===== src/rtl/hvrx_pkg.sv =====
// hvrx_pkg: shared TMDS receive constants, lock FSM states and control-token lookup
package hvrx_pkg;

   localparam logic [9:0] TOK_CTL0 = 10'b1101010100;
   localparam logic [9:0] TOK_CTL1 = 10'b0010101011;
   localparam logic [9:0] TOK_CTL2 = 10'b0101010100;
   localparam logic [9:0] TOK_CTL3 = 10'b1010101011;

   typedef enum logic {SEARCH = 1'b0, LOCKED = 1'b1} hvrx_state_e;

   typedef struct packed {
      logic       is_ctl;
      logic [1:0] ctl;
   } ctl_dec_t;

   function automatic ctl_dec_t ctl_of_token(input logic [9:0] sym);
      ctl_dec_t r;
      r.is_ctl = (sym == TOK_CTL0) || (sym == TOK_CTL1) || (sym == TOK_CTL2) || (sym == TOK_CTL3);
      r.ctl    = (sym == TOK_CTL0) ? 2'd0 : (sym == TOK_CTL1) ? 2'd1 : (sym == TOK_CTL2) ? 2'd2 : 2'd3;
      return r;
   endfunction

endpackage


===== src/rtl/hvrx_tmds_dec.sv =====
// hvrx_tmds_dec: combinational 10b-to-8b data decode plus control-token classification
module hvrx_tmds_dec
   import hvrx_pkg::*;
(
   input  logic [9:0] sym,
   output logic [7:0] data,
   output logic       is_ctl,
   output logic [1:0] ctl
);

   logic [7:0] q;
   ctl_dec_t   cd;

   // bit 9 marks an inverted payload, bit 8 selects xor (1) or xnor (0) chaining
   assign q      = sym[9] ? ~sym[7:0] : sym[7:0];
   assign data   = {q[7:1] ^ q[6:0] ^ {7{~sym[8]}}, q[0]};
   assign cd     = ctl_of_token(sym);
   assign is_ctl = cd.is_ctl;
   assign ctl    = cd.ctl;

endmodule


===== src/rtl/hvrx_tmds_chan.sv =====
// hvrx_tmds_chan: per-channel TMDS symbol alignment by bit-slip, decode and lock reporting
module hvrx_tmds_chan
   import hvrx_pkg::*;
#(
   parameter int CTL_RUN = 16,
   parameter int TIMEOUT = 4096
) (
   input  logic       i_clk,
   input  logic       i_rst_n,
   input  logic [9:0] i_word,
   output logic [7:0] o_data,
   output logic [1:0] o_ctl,
   output logic       o_de,
   output logic       o_locked,
   output logic [3:0] o_slip
);

   localparam int RW = $clog2(CTL_RUN + 1);
   localparam int TW = $clog2(TIMEOUT + 1);

   logic [9:0]  w0, w1, sym;
   logic [19:0] c;
   logic [4:0]  base;
   logic [3:0]  s;
   logic        hold;
   logic [RW-1:0] run_cnt, run_nxt;
   logic [TW-1:0] timer;
   hvrx_state_e state, state_nxt;
   logic        run_done, tmo, slip;
   logic [7:0]  dec_data, data_nxt;
   logic [1:0]  dec_ctl, ctl_nxt;
   logic        dec_is_ctl, de_nxt;

   // slip s takes s bits from the older word, so the window starts 10-s bits into c
   assign c    = {w0, w1};
   assign base = 5'd10 - {1'b0, s};

   hvrx_tmds_dec u_dec (
      .sym    (sym),
      .data   (dec_data),
      .is_ctl (dec_is_ctl),
      .ctl    (dec_ctl)
   );

   // the sym right after a slip was still cut at the old position, so it never counts
   assign run_nxt  = (hold || !dec_is_ctl) ? '0 : (run_cnt == RW'(CTL_RUN)) ? run_cnt : run_cnt + 1'b1;
   assign run_done = (run_nxt == RW'(CTL_RUN));
   assign tmo      = (timer == TW'(TIMEOUT - 1));
   assign o_locked = (state == LOCKED);
   assign o_slip   = s;

   // lock state register
   always_ff @(posedge i_clk or negedge i_rst_n)
      if (!i_rst_n) state <= SEARCH;
      else          state <= state_nxt;

   // a completed run always wins over a coincident timeout; a timeout in either state slips
   always_comb begin
      state_nxt = run_done ? LOCKED : tmo ? SEARCH : state;
      slip      = !run_done && tmo;
   end

   // word history, symbol window, run and gap counters, slip position
   always_ff @(posedge i_clk or negedge i_rst_n)
      if (!i_rst_n) begin
         w0      <= '0;
         w1      <= '0;
         sym     <= '0;
         timer   <= '0;
         run_cnt <= '0;
         hold    <= 1'b0;
         s       <= '0;
      end else begin
         w0      <= i_word;
         w1      <= w0;
         sym     <= c[base +: 10];
         timer   <= (run_done || slip) ? '0 : timer + 1'b1;
         run_cnt <= slip ? '0 : run_nxt;
         hold    <= slip;
         s       <= !slip ? s : (s == 4'd9) ? 4'd0 : s + 4'd1;
      end

   // outputs are gated by the lock state that takes effect at the same edge
   always_comb begin
      de_nxt   = (state_nxt == LOCKED) && !dec_is_ctl;
      data_nxt = de_nxt ? dec_data : '0;
      ctl_nxt  = (state_nxt != LOCKED) ? 2'b00 : dec_is_ctl ? dec_ctl : o_ctl;
   end

   // decoded output register
   always_ff @(posedge i_clk or negedge i_rst_n)
      if (!i_rst_n) begin
         o_data <= '0;
         o_ctl  <= '0;
         o_de   <= 1'b0;
      end else begin
         o_data <= data_nxt;
         o_ctl  <= ctl_nxt;
         o_de   <= de_nxt;
      end

endmodule


===== config.mk =====
export PLATFORM = ihp-sg13g2
export DESIGN_NAME = hvrx_tmds_chan
export DESIGN_NICKNAME = d
export VERILOG_FILES = /design/src/rtl/hvrx_pkg.sv /design/src/rtl/hvrx_tmds_dec.sv /design/src/rtl/hvrx_tmds_chan.sv
export SDC_FILE = /design/constraint.sdc
export NUM_CORES = 1
export LEC_CHECK = 0
export BUFFER_PORTS_ARGS = -buffer_cell sg13g2_buf_2
export CAP_MARGIN = 20
export CORE_MARGIN = 25
export CORE_UTILIZATION = 55
export DETAILED_ROUTE_END_ITERATION = 6
export PLACE_DENSITY = 0.74
export SLEW_MARGIN = 40
export SYNTH_ARGS = -nofsm -noshare
export SYNTH_HDL_FRONTEND = slang
export SYNTH_SLANG_ARGS = --single-unit

===== constraint.sdc =====
create_clock -name i_clk -period 3.9 [get_ports i_clk]
set_clock_uncertainty 0.05 [all_clocks]
set_input_delay 0.195 -clock i_clk [delete_from_list [all_inputs] [get_ports i_clk]]
set_output_delay 0.195 -clock i_clk [all_outputs]
set_load 0.03 [all_outputs]

# [Yosys cells after proc, flatten, opt, wreduce, memory -nomap -nowiden]
# Cells that the tools add are included.
[classes] n_addsub=4 eq_ne=9 shift=1 mux=14 bitwise=4 n_reduce_logical=9
[ops] op="$eq A10 B10 Y1 const B" n=2
[ops] op="$shiftx A20 B6 Y10" n=1
[ops] op="$mux W8" n=2
[ops] op="$mux W5" n=3
[ops] op="$xor A7 B7 Y7" n=2
[ops] op="$add A13 B1 Y13 const B" n=1
[ops] op="$eq A13 B12 Y1 const B" n=1
[ops] op="$mux W13" n=1
[ops] op="$eq A10 B8 Y1 const B" n=1
[ops] op="$eq A10 B9 Y1 const B" n=1
[ops] op="$eq A5 B5 Y1 const B" n=2
[ops] op="$mux W2" n=4
[ops] op="$not A8 Y8" n=1
[ops] op="$add A5 B1 Y5 const B" n=1
[ops] op="$logic_or A1 B1 Y1" n=5
[ops] op="$sub A4 B4 Y5 const A" n=1
[ops] op="$add A4 B1 Y4 const B" n=1
[ops] op="$eq A4 B4 Y1 const B" n=1
[ops] op="$mux W4" n=1
[ops] op="$mux W1" n=3
[ops] op="$logic_and A1 B1 Y1" n=2
[ops] op="$logic_not A1 Y1" n=2
[ops] op="$ne A2 B1 Y1 const B" n=1
[ops] op="$not A1 Y1" n=1
[word_totals] regBits=65 word_cells=52

# [Logic depth before layout (Yosys ltp)]
# Gate-level depths: netlist of the first run.
[logic_depth] word_depth=12 ltp_mapped=7

# [Modules after synthesis]
# From an unflattened synthesis of the first run, not the netlist that was laid out.
[unflattened] cells_unflattened=337 hier_area_um2=6007.2
[modules_own_cells] module="hvrx_tmds_chan" instances=1 cells_per_inst=309 area_each_um2=5660.7 seq_area_each_um2=3184.3
[modules_own_cells] module="hvrx_tmds_dec" instances=1 cells_per_inst=28 area_each_um2=346.5 seq_area_each_um2=0.0

# [Worst setup path before layout of the first run]
# OpenSTA, ideal clock, no wires.
[synth_timing] kind="reg-to-reg" startpoint="register s[1], in the netlist o_slip[1]" endpoint="register sym[8]" setup_time_ns=0.122 arrival_time_ns=1.145 t_required_ns=3.728 path_slack_ns=2.583 path_stages_with_launch=8 period_less_slack_ns=1.317 path_cell_list="dfrbpq_1 -> buf_2 -> and2_1 -> buf_1 -> xnor2_1 -> mux2_1 -> mux2_1 -> mux2_1"
[synth_between] elab_chain_len=2
[synth_rtl] element="from (decl)" line_no="hvrx_tmds_chan.sv:24" text="logic [3:0] s;"
[synth_rtl] element="from (signal assigned)" line_no="hvrx_tmds_chan.sv:80" text="s <= !slip ? s : (s == 4'd9) ? 4'd0 : s + 4'd1;"
[synth_rtl] element="$sub A4 B4 Y5" line_no="hvrx_tmds_chan.sv:36" text="assign base = 5'd10 - {1'b0, s};"
[synth_rtl] element="$shiftx A20 B6 Y10" line_no="hvrx_tmds_chan.sv:76" text="sym <= c[base +: 10];"
[synth_rtl] element="to (signal assigned)" line_no="hvrx_tmds_chan.sv:76"
[synth_rtl] element="to (decl)" line_no="hvrx_tmds_chan.sv:21" text="logic [9:0] w0, w1, sym;"
# No other way between the ends.
# A chain may end at the register's enable or synchronous reset.

# [Final worst setup path of the first run]
[layout_timing] startpoint="register sym[8]" endpoint="register timer[2]"
[layout_between] elab_chain_len=12 elab_cells_between_ends=15 classes_between="5 x eq/ne; 2 x mux; 8 x reduce/logical"
[layout_rtl] element="$eq A10 B10 Y1 or $eq A10 B8 Y1 (tied branches)" line_no="hvrx_pkg.sv:18" text="r.is_ctl = (sym == TOK_CTL0) || (sym == TOK_CTL1) || (sym == TOK_CTL2) || (sym == TOK_CTL3);"
[layout_rtl] element="$logic_or A1 B1 Y1 (2 in series)" line_no="hvrx_pkg.sv:18"
[layout_rtl] element="$logic_or A1 B1 Y1 (*)" line_no="hvrx_pkg.sv:18"
[layout_rtl] element="$logic_not A1 Y1 (*)" line_no="hvrx_tmds_chan.sv:46" text="assign run_nxt = (hold || !dec_is_ctl) ? '0 : (run_cnt == RW'(CTL_RUN)) ? run_cnt : run_cnt + 1'b1;"
[layout_rtl] element="$logic_or A1 B1 Y1 (*)" line_no="hvrx_tmds_chan.sv:46"
[layout_rtl] element="$mux W5 (*)" line_no="hvrx_tmds_chan.sv:46"
[layout_rtl] element="$eq A5 B5 Y1 (*)" line_no="hvrx_tmds_chan.sv:47" text="assign run_done = (run_nxt == RW'(CTL_RUN));"
[layout_rtl] element="$logic_not A1 Y1" line_no="hvrx_tmds_chan.sv:60" text="slip = !run_done && tmo;"
[layout_rtl] element="$logic_and A1 B1 Y1" line_no="hvrx_tmds_chan.sv:60"
[layout_rtl] element="$logic_or A1 B1 Y1 (*)" line_no="hvrx_tmds_chan.sv:77" text="timer <= (run_done || slip) ? '0 : timer + 1'b1;"
[layout_rtl] element="$mux W13 (*)" line_no="hvrx_tmds_chan.sv:77"
[layout_rtl] element="to (signal assigned)" line_no="hvrx_tmds_chan.sv:77"
[layout_rtl] element="to (decl)" line_no="hvrx_tmds_chan.sv:27" text="logic [TW-1:0] timer;"
# Mark *: on every way between the ends. The rest lies on a longest branch, timed or not.

==> flow_results.org, run 1 <==
** Setup path
- Data on the critical path is required at its endpoint by 4.06 ns.
- Top Family by Delay on Critical Path :: simple AND/OR/NAND/NOR gates
- Most Frequent Cell on Critical Path :: sg13g2_buf_1
- In this design, the stage delay of the slowest critical-path cell is 0.45 ns.
- Together, buffers and inverters on the worst path number 2.
- Critical Path End Type :: flop
- The signal on the critical path passes through and2_1, nand4_1, a221oi_1, buf_1, buf_1, nand2b_1, nor2_1.
- At the worst endpoint, the arrival time is 1.99 ns.
- Critical Path Slowest Stage Cell :: sg13g2_a221oi_1
- Across all register-to-register paths, the minimum setup slack is 2.07 ns.
- Critical register-to-register path startpoint :: sym[8]$_DFF_PN0_
- The worst register-to-register path ends at timer[2]$_DFF_PN0_.
- The setup path with the least slack is of type reg -> reg.
- Type of origin of the critical path :: flop
- The number of cells on the worst reg-to-reg path is 7.
- Along the worst path, the maximum fanout reaches 7.

** Synthesis
- Synthesis produced a netlist whose cell count is 316.
- Post-synthesis average cell area :: 18.9 um2
- In this run the cell area of the synthesized design comes to 0.00598 mm2.
- Net count after synthesis :: 328
- Synthesis warning total :: 1
- Synth unique cells :: 29
- Counting flops and latches in the post-synthesis netlist gives 65.
- Sequential elements use 53.2% of the synthesized area.

** Place
- Count of port buffers added during placement :: 27
- At the end of routability-driven placement, the weighted congestion stood at 0.493.
- Once placement finished, the instance area stood at 0.00628 mm2.
- Once detailed placement completed, the half-perimeter wirelength came to 6840 um.

** Pwr
- Internal power comes to 1250 uW.
- Across the VDD grid, the largest voltage drop is 4.21 mV.
- Net switching is 15.2% of the power.
- Leak :: 0.272 uW
- In this run, the clock network consumes 34.7% of the power.
- Sequential cells account for 61.8% of the total power.
- In this run the power spent charging and discharging nets is 224 uW.
- Dividing total power by cell area gives a power density of 213 mW/mm2.
- Combinational logic burns 3.5% of the power.

** Clock tree
- For this design, the sink count on the clock tree is 65.
- The clock passes through at most 2 buffers.
- In this run the post-CTS setup repair buffer count came out at 0.
- Clock-pin slew on the worst setup and hold paths :: 0.03 ns
- TritonCTS built the clock tree.
- Worst skew pair latency :: 0.33 ns
- H-tree depth reported by CTS :: 4
- TritonCTS created 17 clock buffers.
- The tree is rooted in a sg13g2_buf_4.
- Once the clock tree was built, the resizer swapped 0 gates to a different size.

** Final layout
- Net count, final :: 396
- The repair_antennas step left the layout with diodes totalling 0.
- Area of all placed cells without fillers :: 0.00692 mm2
- The post-route netlist has 12.1% of its cells at a drive strength greater than 1.
- Area added between synthesis and finish :: 15.7%

** Global routing
- Global routing usage summed across all routing layers :: 5.61%
- Number of antenna violations at the first check in global routing :: 0
- The number of global-route vias before repair came to 2420.
- First-pass GRT wire length :: 15200 um
- Pin count of the biggest net entering global routing :: 17
- Summed over all layers, the global routing overflow is 0.

** Drt
- After detailed routing, the average wire length per cell comes to 22.6 um.
- The final layout contains routed wiring with a total length of 8970 um.
- The pre-antenna-repair detailed-routing pass consisted of 4 iterations.
- Detailed routing inserted a total of 2394 vias.
- Initial DRC Count :: 118
- Dividing the detail-routed via count by the number of cells gives 6.03.
- The count of nets left with antenna violations once routing finished came out at 0.
- Number of remaining DRC errors :: 0

** Floorplanning
- The die is 154 um wide.
- The floorplan has 27 rows.
- Once the floorplan was initialized, standard cells occupied 56.5% of the core.
- Total die area :: 0.0238 mm2
- In this run the count of I/O pins placed on the die edge is 28.
- The flow inserted 0 tap cells.
- Vertical die dimension :: 154 um
- The floorplan step defined a core boundary enclosing 0.0106 mm2.

** Status
- The final reports fail on max-fanout violations.
- The flow ran to the end, but the final reports show violations.

** Timing
- Final critical-path share of the clock period :: 46.8%
- The final-report max-slew violation count came to 0.
- The count of endpoints failing hold in the final timing report came to 0.
- # setup viols final :: 0
- The max-fanout violation count is 1.
- Summed over all failing endpoints, the final setup total negative slack is 0 ns.
- In this run the tightest slew margin relative to its limit is 83.8%.
- Upper clock frequency limit :: 548 MHz
- Setup repair after global routing missed its margin :: false
- At the pin with the least slew margin, the transition time is 0.406 ns.
- The worst path in the final design needs a cycle of 1.83 ns, including I/O delays and setup.

** Hold path
- Type of the worst min-delay path :: in -> async

** Job
- Across the run, the number of max-cap violations was 0.
## per-layer routing
layer	global-route usage (%)	up-vias	routed length, um
Metal5	0	-	0
Metal4	0	0	156
Metal3	8.13	33	3750
Metal2	15.1	1060	5060
Metal1	-	1301	-
## cell usage after synthesis
library cell	instances	area, um2
sg13g2_a21oi_2	1	14.5
sg13g2_nor3_2	2	32.7
sg13g2_nand2_2	1	10.9
sg13g2_xor2_1	8	116
sg13g2_buf_4	1	14.5
sg13g2_a221oi_1	5	72.6
sg13g2_or4_1	2	29.0
sg13g2_mux2_1	17	308
sg13g2_nand2_1	19	138
sg13g2_nand3_1	8	72.6
sg13g2_a21o_1	2	25.4
sg13g2_xnor2_1	21	305
sg13g2_inv_1	12	65.3
sg13g2_and3_1	5	63.5
sg13g2_nor2b_1	7	63.5
sg13g2_dfrbpq_1	65	3180
sg13g2_or2_1	2	18.1
sg13g2_nand3b_1	5	63.5
sg13g2_nand4_1	8	87.1
sg13g2_nand2b_1	9	81.6
sg13g2_and2_1	9	81.6
sg13g2_buf_2	5	45.4
sg13g2_nor2_1	39	283
sg13g2_mux4_1	8	305
sg13g2_a21oi_1	18	163
sg13g2_buf_1	8	58.1
sg13g2_nor3_1	10	90.7
sg13g2_buf_8	1	23.6
sg13g2_o21ai_1	18	163
## flip-flops by register name, indices dropped and copies added, names as in the netlist
signal    cells
hold          1
o_ctl         2
o_data        8
o_de          1
o_locked      1
run_cnt       5
o_slip        4
sym          10
w1           10
w0           10
timer        13
## stage by stage
step	setup WS [ns]	power (uW)	util (%)	hold slack, ns	instances
6_report	2.07	1470	65.4	0.0538	397
5_1_grt	1.90	1530	65.4	0.0282	397
3_3_place_gp	2.16	964	59.3	0.159	355
3_5_place_dp	2.08	965	59.3	0.170	355
2_1_floorplan	2.58	944	-	0.152	316
4_1_cts	2.07	1490	65.4	0.0508	397
## logic make-up (layout without fill, tap and decap cells)
group,count (synthesis),in the layout,synth area share [%]
AOI/OAI and AO/OA,44,44,7.34
xor gates and xnor gates,29,29,7.04
and+or+nand+nor,126,126,18.7
muxes,25,25,10.3
DFF,65,65,53.2
buffers and inverters,27,108,3.46
## timing repair
action                     in CTS  in global routing
hold endpoints to repair       10                  0
setup endpoints to repair       0                  0
hold buffers                   10                  0
## power by group through the flow
| stage | logic [uW] | clock network, uW | registers (uW) |
|---|---|---|---|
| 2_1_floorplan | 27.5 | 0 | 917 |
| 3_3_place_gp | 44.8 | 0 | 919 |
| 3_5_place_dp | 45.3 | 0 | 920 |
| 4_1_cts | 51.5 | 524 | 911 |
| 5_1_grt | 56.7 | 557 | 913 |
| 6_report | 51.3 | 512 | 912 |
## cell type report
type | instances | area [um2]
clock buffer | 17 | 392
clock inverter | 15 | 81.6
fill | 505 | 3670
inverter | 12 | 65.3
multi-input combinational | 224 | 2590
sequential | 65 | 3180
timing repair buffer | 64 | 604
## worst register-to-register path, stage by stage, from the launching register on
cell and delay [ns]:
sg13g2_dfrbpq_1 0.26, sg13g2_and2_1 0.12, sg13g2_nand4_1 0.27, sg13g2_a221oi_1 0.45, sg13g2_buf_1 0.23, sg13g2_buf_1 0.15, sg13g2_nand2b_1 0.12, sg13g2_nor2_1 0.05
## layout by cell type, fill, tap and decap left out, types with 5 or more instances in the layout
cell,instances
sg13g2_and3_1,5
sg13g2_nand2b_1,9
sg13g2_mux2_1,17
sg13g2_nor2_1,39
sg13g2_dlygate4sd3_1,10
sg13g2_mux4_1,8
sg13g2_buf_2,27
sg13g2_buf_1,27
sg13g2_a21oi_1,18
sg13g2_xnor2_1,21
sg13g2_nand4_1,8
sg13g2_nand3b_1,5
sg13g2_nand2_1,19
sg13g2_nor2b_1,7
sg13g2_nor3_1,10
sg13g2_buf_8,16
sg13g2_a221oi_1,5
sg13g2_and2_1,9
sg13g2_inv_1,27
sg13g2_dfrbpq_1,65
sg13g2_nand3_1,8
sg13g2_xor2_1,8
sg13g2_o21ai_1,18
## how the worst max path moves through the flow
stage                     slack (ns)  cells past startpoint            endpoint                   from
after global placement          2.16                      7  timer[1]$_DFF_PN0_       sym[8]$_DFF_PN0_
after global routing            1.90                      7  timer[2]$_DFF_PN0_       sym[8]$_DFF_PN0_
after detailed placement        2.08                      7  timer[2]$_DFF_PN0_       sym[0]$_DFF_PN0_
final                           2.07                      7  timer[2]$_DFF_PN0_       sym[8]$_DFF_PN0_
after CTS                       2.07                      7  timer[2]$_DFF_PN0_       sym[8]$_DFF_PN0_
after floorplan                 2.58                      7    sym[8]$_DFF_PN0_  o_slip[1]$_DFFE_PN0P_
Note: power is estimated with default switching activity, not from simulation.
==> run 2: changes to the inputs <==
CORE_UTILIZATION = 53   (was 55)
clock period = 1.5 ns   (was 3.9 ns; I/O delays follow)
==> run 2 against run 1 <==
The flow still finishes with violations (max-fanout violations). Cell count grew 3.5%. Worst hold slack improved by 0.098 ns. Via count increased by 4.4%. Total power rose to 2.6 times the previous value. First-iteration DRC count grew 89%. Highest routed layer is now Metal5.
==> flow_results.org, run 2 (synthesis results as in run 1) <==
** Status
- The run finished, with violations left.
- Violations in the final reports :: max-fanout violations

** Timing
- The total of endpoints with negative setup slack in the final report was 0 (unchanged).
- The total negative slack was 0 ns (unchanged).
- The highest clock rate was 741 MHz (+35%).
- Final critical-path share of the clock period :: 89.9% (+43 points)
- Setup repair after global routing missed its margin :: false
- The final critical-path required period was 1.35 ns (-0.477 ns).
- The final-report max-slew violation count is 0 (unchanged).
- The transition time of the tightest slew-check pin was 0.257 ns (-0.149 ns).
- The count of endpoints failing hold in the final timing report was 0 (unchanged).
- Slew margin rel. :: 89.8% (+6.0 points)
- The max-fanout violation count is 1 (unchanged).

** Drt
- Number of detailed-routing iterations run before antenna repair :: 4 (unchanged)
- The number of violations reported at the end of detailed-routing iteration 0 was 223 (+89%).
- The number of routed nets with antenna violations came to 0 (unchanged).
- Wire length per cell after detailed routing :: 23.2 um (+2.7%)
- Wirelength, routed :: 9530 um (+6.3%)
- Number of remaining DRC errors :: 0 (unchanged)
- Routed vias :: 2499 (+4.4%)
- Via-to-Cell Ratio :: 6.08 (+0.83%)

** Setup path
- The data required time at the worst endpoint came to 1.66 ns (-2.40 ns).
- Max incr delay on CP :: 0.24 ns (-0.21 ns)
- The worst setup path is captured at a flop.
- The logic depth of the worst register-to-register path came to 6 (-1).
- Cells along the critical path :: and3_1, nand4_1, a221oi_1, buf_2, nor3_1, mux2_1
- Critical Path Slowest Stage Cell :: sg13g2_a221oi_1
- The worst-path maximum fanout is 8 (+1).
- Critical register-to-register path startpoint :: sym[0]$_DFF_PN0_
- Reg-to-reg slack, setup :: 0.15 ns (-1.92 ns)
- The combined buffer and inverter count along the critical path is 1 (-1).
- Worst setup path category :: reg -> reg
- Type of origin of the critical path :: flop
- Worst EP arrival :: 1.51 ns (-0.48 ns)
- Critical register-to-register path endpoint :: o_slip[1]$_DFFE_PN0P_
- Top Family by Delay on Critical Path :: simple AND/OR/NAND/NOR gates

** Clock tree
- Buffers inserted during post-CTS setup optimization :: 0 (unchanged)
- CTS placed an instance of sg13g2_buf_4 at the clock tree root.
- H-tree depth reported by CTS :: 4 (unchanged)
- The number of CTS-inserted buffers was 17 (unchanged).
- TritonCTS built the clock tree.
- Worst skew pair latency :: 0.33 ns (about the same)
- The maximum clock path buffer count was 2 (unchanged).
- The clock transition time at the flip-flop clock pins of the worst setup and hold paths was 0.03 ns (about the same).
- The post-CTS resize count came to 0 (unchanged).
- The count of hold-fix buffers inserted at cts is 11 (+1).
- Clk sink count :: 65 (unchanged)

** Floorplanning
- The number of placement rows was 27 (unchanged).
- The number of top-level design ports was 28 (unchanged).
- The die area is 0.0244 mm2 (+2.5%).
- The floorplan die height was 156 um (+1.3%).
- Horizontal die dimension :: 156 um (+1.3%)
- Well Taps :: 0 (unchanged)
- The core outline area was 0.0108 mm2 (+1.9%).
- The starting density of the core is 55.5% (-1.0 points).

** Global routing
- The pin count of the biggest net entering global routing is 17 (unchanged).
- The first-pass GRT wire length was 15800 um (+4.1%).
- Global routing usage summed across all routing layers :: 5.78% (+0.17 points)
- The overall overflow remaining after global route came to 0 (unchanged).
- The initial antenna violation count was 0 (unchanged).
- The number of global-route vias before repair was 2507 (+3.6%).

** Place
- The placed standard-cell area is 0.00640 mm2 (+1.9%).
- The placed instance count came to 368 (+3.7%).
- Detailed Place HPWL :: 7220 um (+5.6%)
- Count of port buffers added during placement :: 27 (unchanged)
- Routability congestion estimate :: 0.510 (+3.4%)

** Pwr
- The total power consumption of the routed design was 3850 uW (+160%).
- Leak :: 0.274 uW (+0.53%)
- PwrDens :: 546 mW/mm2 (+160%)
- The worst supply voltage drop on vdd is 5.11 mV (+21%).

** Hold path
- Type of the worst min-delay path :: in -> reg
- Hold path startpoint :: i_word[8]
- Hold path endpoint :: w0[8]$_DFF_PN0_
- The worst hold path passes through 2 cells.

** Final layout
- The number of standard cells in the final layout excluding fillers is 411 (+3.5%).
- Largest register FFs :: 13 (unchanged)
- Top library cells by usage in the layout, fill and taps aside :: 65 x sg13g2_dfrbpq_1, 39 x sg13g2_nor2_1, 33 x sg13g2_buf_2, 33 x sg13g2_buf_1, 27 x sg13g2_inv_1
- Leaving out fill and tap cells, the most frequent cell in the layout is sg13g2_dfrbpq_1.
- Area added between synthesis and finish :: 18.0%
- The number of diodes added for antenna fixing is 0 (unchanged).
- The cell area after layout is 0.00705 mm2 (+2.0%).
- Core Util, Final :: 65.5% (+0.091 points)
- Top reg by flops :: timer
- The ratio of cells with drive above 1 in the final layout came to 13.4% (+1.3 points).
- The layout net count was 410 (+3.5%).

** Job
- Maximum Capacitance Violations :: 0 (unchanged)
==> run 2: how the worst max path moves through the flow <==
stage | cells after the start | slack [ns] | end | start
5_1_grt | 6 | 0.04 | timer[11]$_DFF_PN0_ | timer[0]$_DFF_PN0_
2_1_floorplan | 7 | 0.18 | sym[8]$_DFF_PN0_ | o_slip[1]$_DFFE_PN0P_
4_1_cts | 6 | 0.14 | o_slip[1]$_DFFE_PN0P_ | sym[0]$_DFF_PN0_
6_report | 6 | 0.15 | o_slip[1]$_DFFE_PN0P_ | sym[0]$_DFF_PN0_
3_5_place_dp | 6 | 0.16 | o_slip[1]$_DFFE_PN0P_ | sym[0]$_DFF_PN0_
3_3_place_gp | 6 | 0.17 | o_slip[1]$_DFFE_PN0P_ | sym[8]$_DFF_PN0_
==> run 2: cell type report <==
| class | count | area (um2) |
|---|---|---|
| clock buffer | 17 | 392 |
| inverter | 12 | 65.3 |
| timing repair buffer | 78 | 742 |
| multi-input combinational | 224 | 2590 |
| clock inverter | 15 | 81.6 |
| fill | 540 | 3720 |
| sequential | 65 | 3180 |
==> run 2: worst reg2reg max path: cells and delay by family (launching register included) <==
| kind | cells | stage delay, ns |
|---|---|---|
| flops | 1 | 0.23 |
| compound gates | 1 | 0.24 |
| simple gates | 3 | 0.38 |
| buf+inv | 1 | 0.18 |
| mux | 1 | 0.15 |
==> run 2: power breakdown <==
| group | internal [uW] | switching (uW) |
|---|---|---|
| clock network | 832 | 508 |
| registers | 2340 | 26.9 |
| logic | 76.7 | 61.2 |
==> run 2: stage by stage <==
stage	hold WS (ns)	setup slack (ns)
finish	0.152	0.151
global route	0.114	0.0374
CTS	0.133	0.140
detailed placement	0.117	0.164
global placement	0.116	0.171
floorplan	0.0572	0.183
==> run 2: layer usage <==
metal | vias up | track usage [%] | wire (um)
Metal1 | 1336 | - | -
Metal3 | 65 | 8.59 | 4000
Metal5 | - | 0 | 18
Metal2 | 1095 | 15.3 | 5020
Metal4 | 3 | 0.0566 | 494
==> run 3: changes to the inputs <==
CORE_UTILIZATION = 55   (was 53)
CTS_BUF_LIST = sg13g2_buf_8   (was not set)
PLACE_DENSITY = 0.77   (was 0.74)
==> run 3 against run 2 <==
The flow still finishes with violations (max-fanout violations). Die area is 2.5% lower. Design area shrank 0.28%. Worst hold slack better by 0.033 ns. Wire length up 2.7%. Sequential power about the same. Sequential share of layout area up 0.13 points. Critical path depth grew 1. Combinational power is essentially flat. Register-to-register slack lost 0.04 ns. Clock power is essentially flat. First-iteration DRC count shrank 29%. Critical endpoint is now o_slip[3]$_DFFE_PN0P_. Largest cell class unchanged.
==> flow_results.org, run 3 (synthesis results as in run 1) <==
** Status
- The run finished, with violations left.
- The checks that failed: max-fanout violations.

** Timing
- The highest clock rate came to 718 MHz (-3.1%).
- The worst hold slack came to 0.185 ns (+0.0331 ns).
- Number of max-fanout violations in the final report :: 1 (unchanged)
- Slew margin rel. :: 89.9% (+0.14 points)
- The post-route fraction of the period consumed by the critical path came to 92.8% (+2.9 points).
- Setup repair after global routing missed its margin :: false
- Shortest period the worst path allows :: 1.39 ns (+0.0438 ns)
- The final-report max-slew violation count was 0 (unchanged).
- Setup TNS :: 0 ns (unchanged)
- Worst slew pin tran :: 0.253 ns (-0.00347 ns)
- # setup viols final :: 0 (unchanged)
- Final count of hold timing violations :: 0 (unchanged)

** Pwr
- Part of the total power dissipated in sequential elements :: 61.4% (-0.2 points)
- P_sw :: 591 uW (-0.98%)
- The power per cell area was 549 mW/mm2 (+0.69%).
- The worst supply voltage drop on vdd is 5.51 mV (+7.7%).
- The net switching share of the total power was 15.3% (-0.21 points).
- The standby leakage power is 0.271 uW (-1.1%).
- Clock Power Share :: 35.0% (+0.2 points)
- The internal power consumption is 3270 uW (+0.66%).
- Fraction of power consumed by combinational cells :: 3.5% (about the same)
- Final Power :: 3870 uW (+0.41%)

** Floorplanning
- The die area is 0.0238 mm2 (-2.5%).
- The horizontal die dimension is 154 um (-1.2%).
- Vertical die dimension :: 154 um (-1.2%)
- The starting density of the core came to 56.5% (+1.0 points).
- The number of tapcells came to 0 (unchanged).
- The number of placement rows came to 27 (unchanged).
- The number of top-level design ports was 28 (unchanged).
- Area of the core :: 0.0106 mm2 (-1.8%)

** Drt
- Via-to-Cell Ratio :: 6.16 (+1.3%)
- The routed length on Metal4 was 524 um (+6.1%).
- The total number of vias is 2514 (+0.60%).
- The total iterations of the first detailed-routing run was 4 (unchanged).
- Number of remaining DRC errors :: 0 (unchanged)
- The sum of routed wire segments on Metal2 is 5230 um (+4.3%).
- The detailed-route wire length came to 9800 um (+2.7%).
- The final routed wire length divided by cell count was 24.0 um (+3.5%).
- The number of routed nets with antenna violations is 0 (unchanged).
- The number of violations reported at the end of detailed-routing iteration 0 is 158 (-29%).
- Metal3 routed wirelength :: 4040 um (+0.85%)

** Setup path
- The endpoint arrival time on the critical path came to 1.45 ns (-0.06 ns).
- Crit path from :: run_cnt[0]$_DFF_PN0_
- Type of origin of the critical path :: flop
- Depth of the worst register-to-register path :: 7 (+1)
- The worst setup path is captured at a flop.
- Reg-to-reg slack, setup :: 0.11 ns (-0.04 ns)
- Critical register-to-register path startpoint :: run_cnt[0]$_DFF_PN0_
- The worst register-to-register path ends at o_slip[3]$_DFFE_PN0P_.
- Worst setup path category :: reg -> reg
- The worst-path maximum fanout was 8 (unchanged).
- Worst EP required :: 1.56 ns (-0.10 ns)

** Global routing
- The global routing usage on Metal2 was 16.2% (+0.90 points).
- The global routing stage identified its most utilized layer as Metal2.
- The overall overflow remaining after global route was 0 (unchanged).
- The Metal4 routing resource usage after global routing is 0.364% (+0.31 points).
- Global routing usage summed across all routing layers :: 6.07% (+0.29 points)
- Number of antenna violations at the first check in global routing :: 0 (unchanged)
- The first-pass GRT wire length came to 16200 um (+2.2%).
- Global routing usage on Metal3 :: 8.67% (+0.086 points)
- Number of global-route vias before repair :: 2542 (+1.4%)
- The pin count of the biggest net entering global routing is 17 (unchanged).

** Clock tree
- The H-tree depth reported by CTS came to 4 (unchanged).
- TritonCTS clock tree :: built
- Root buf cell :: sg13g2_buf_8
- Buffers inserted during post-CTS setup optimization :: 0 (unchanged)
- Clk sink count :: 65 (unchanged)
- Clock-pin slew on the worst setup and hold paths :: 0.03 ns (about the same)
- The latest clock arrival within the worst-skew pair was 0.23 ns (-0.10 ns).
- The maximum clock path buffer count is 2 (unchanged).
- The post-CTS resize count came to 0 (unchanged).
- The number of CTS-inserted buffers came to 17 (unchanged).
- The count of hold-fix buffers inserted at cts was 10 (-1).

** Place
- Detailed Place HPWL :: 7340 um (+1.7%)
- Routability congestion estimate :: 0.503 (-1.4%)
- The placed instance count was 365 (-0.82%).
- Count of port buffers added during placement :: 27 (unchanged)

** Final layout
- Area added between synthesis and finish :: 17.6%
- The ratio of cells with drive above 1 in the final layout was 12.5% (-0.88 points).
- Commonest non-fill, non-tap cell in the layout :: sg13g2_dfrbpq_1
- The library cells used most frequently in the layout, excluding fill and tap cells, are 65 x sg13g2_dfrbpq_1, 39 x sg13g2_nor2_1, 34 x sg13g2_buf_1, 29 x sg13g2_buf_2, 27 x sg13g2_inv_1.
- Fin cells :: 408 (-0.73%)
- The layout net count was 407 (-0.73%).
- The number of flip-flops in the largest register is 13 (unchanged).
- The register with the most flip-flops in the final layout is timer.
- Number of antenna repair diodes :: 0 (unchanged)

** Hold path
- In this run the most critical hold path is launched from w0[4]$_DFF_PN0_.
- For hold timing, the worst endpoint is w1[4]$_DFF_PN0_.
- Type of the worst min-delay path :: reg -> reg
- Number of cells on the worst hold path :: 0 (-2)

** Job
- The max-capacitance violation count is 0 (unchanged).
## run 3: cell types whose count changed in the layout (fill, tap and decap cells not counted), sizes merged
| cell | before | now |
|---|---|---|
| buf | 84 | 81 |
## run 3: power groups by stage
stage	clock, uW	combinational (uW)	sequential (uW)
global placement	0	116	2390
detailed placement	0	119	2390
CTS	1380	135	2370
finish	1350	137	2370
floorplan	0	71.4	2380
global route	1480	151	2380
## run 3: cell type report
cell class | count | area (um2)
timing repair buffer | 75 | 713
inverter | 12 | 65.3
multi-input combinational | 224 | 2590
clock inverter | 15 | 81.6
clock buffer | 17 | 401
sequential | 65 | 3180
fill | 489 | 3550
## run 3: metal layers
metal / vias to the layer above / share of wire (%)
Metal5: - / 0
Metal4: 0 / 5.3
Metal3: 66 / 41
Metal2: 1124 / 53
Metal1: 1324 / -
## run 3: through the flow
step | worst slack [ns] | instance area (um2) | utilization [%]
final | 0.107 | 7030 | 66.5
after global routing | 0.0102 | 7030 | 66.5
after CTS | 0.123 | 7020 | 66.3
after detailed placement | 0.140 | 6370 | 60.2
after global placement | 0.184 | 6370 | 60.2
after floorplan | 0.183 | 5980 | -
## run 3: critical path, cell delays in order, from the launching register on
cell             delay [ns]
sg13g2_dfrbpq_1        0.24
sg13g2_nand4_1         0.17
sg13g2_nand2b_1        0.16
sg13g2_a221oi_1        0.16
sg13g2_buf_1           0.20
sg13g2_buf_1           0.17
sg13g2_o21ai_1         0.09
sg13g2_nand3_1         0.05
## run 3: worst max path at each step
stage          slack, ns                     to  depth (start not counted)
6_report            0.11  o_slip[3]$_DFFE_PN0P_                          7
5_1_grt             0.01  o_slip[3]$_DFFE_PN0P_                          7
4_1_cts             0.12  o_slip[3]$_DFFE_PN0P_                          7
2_1_floorplan       0.18       sym[8]$_DFF_PN0_                          7
3_5_place_dp        0.14  o_slip[3]$_DFFE_PN0P_                          7
3_3_place_gp        0.18    timer[11]$_DFF_PN0_                          6
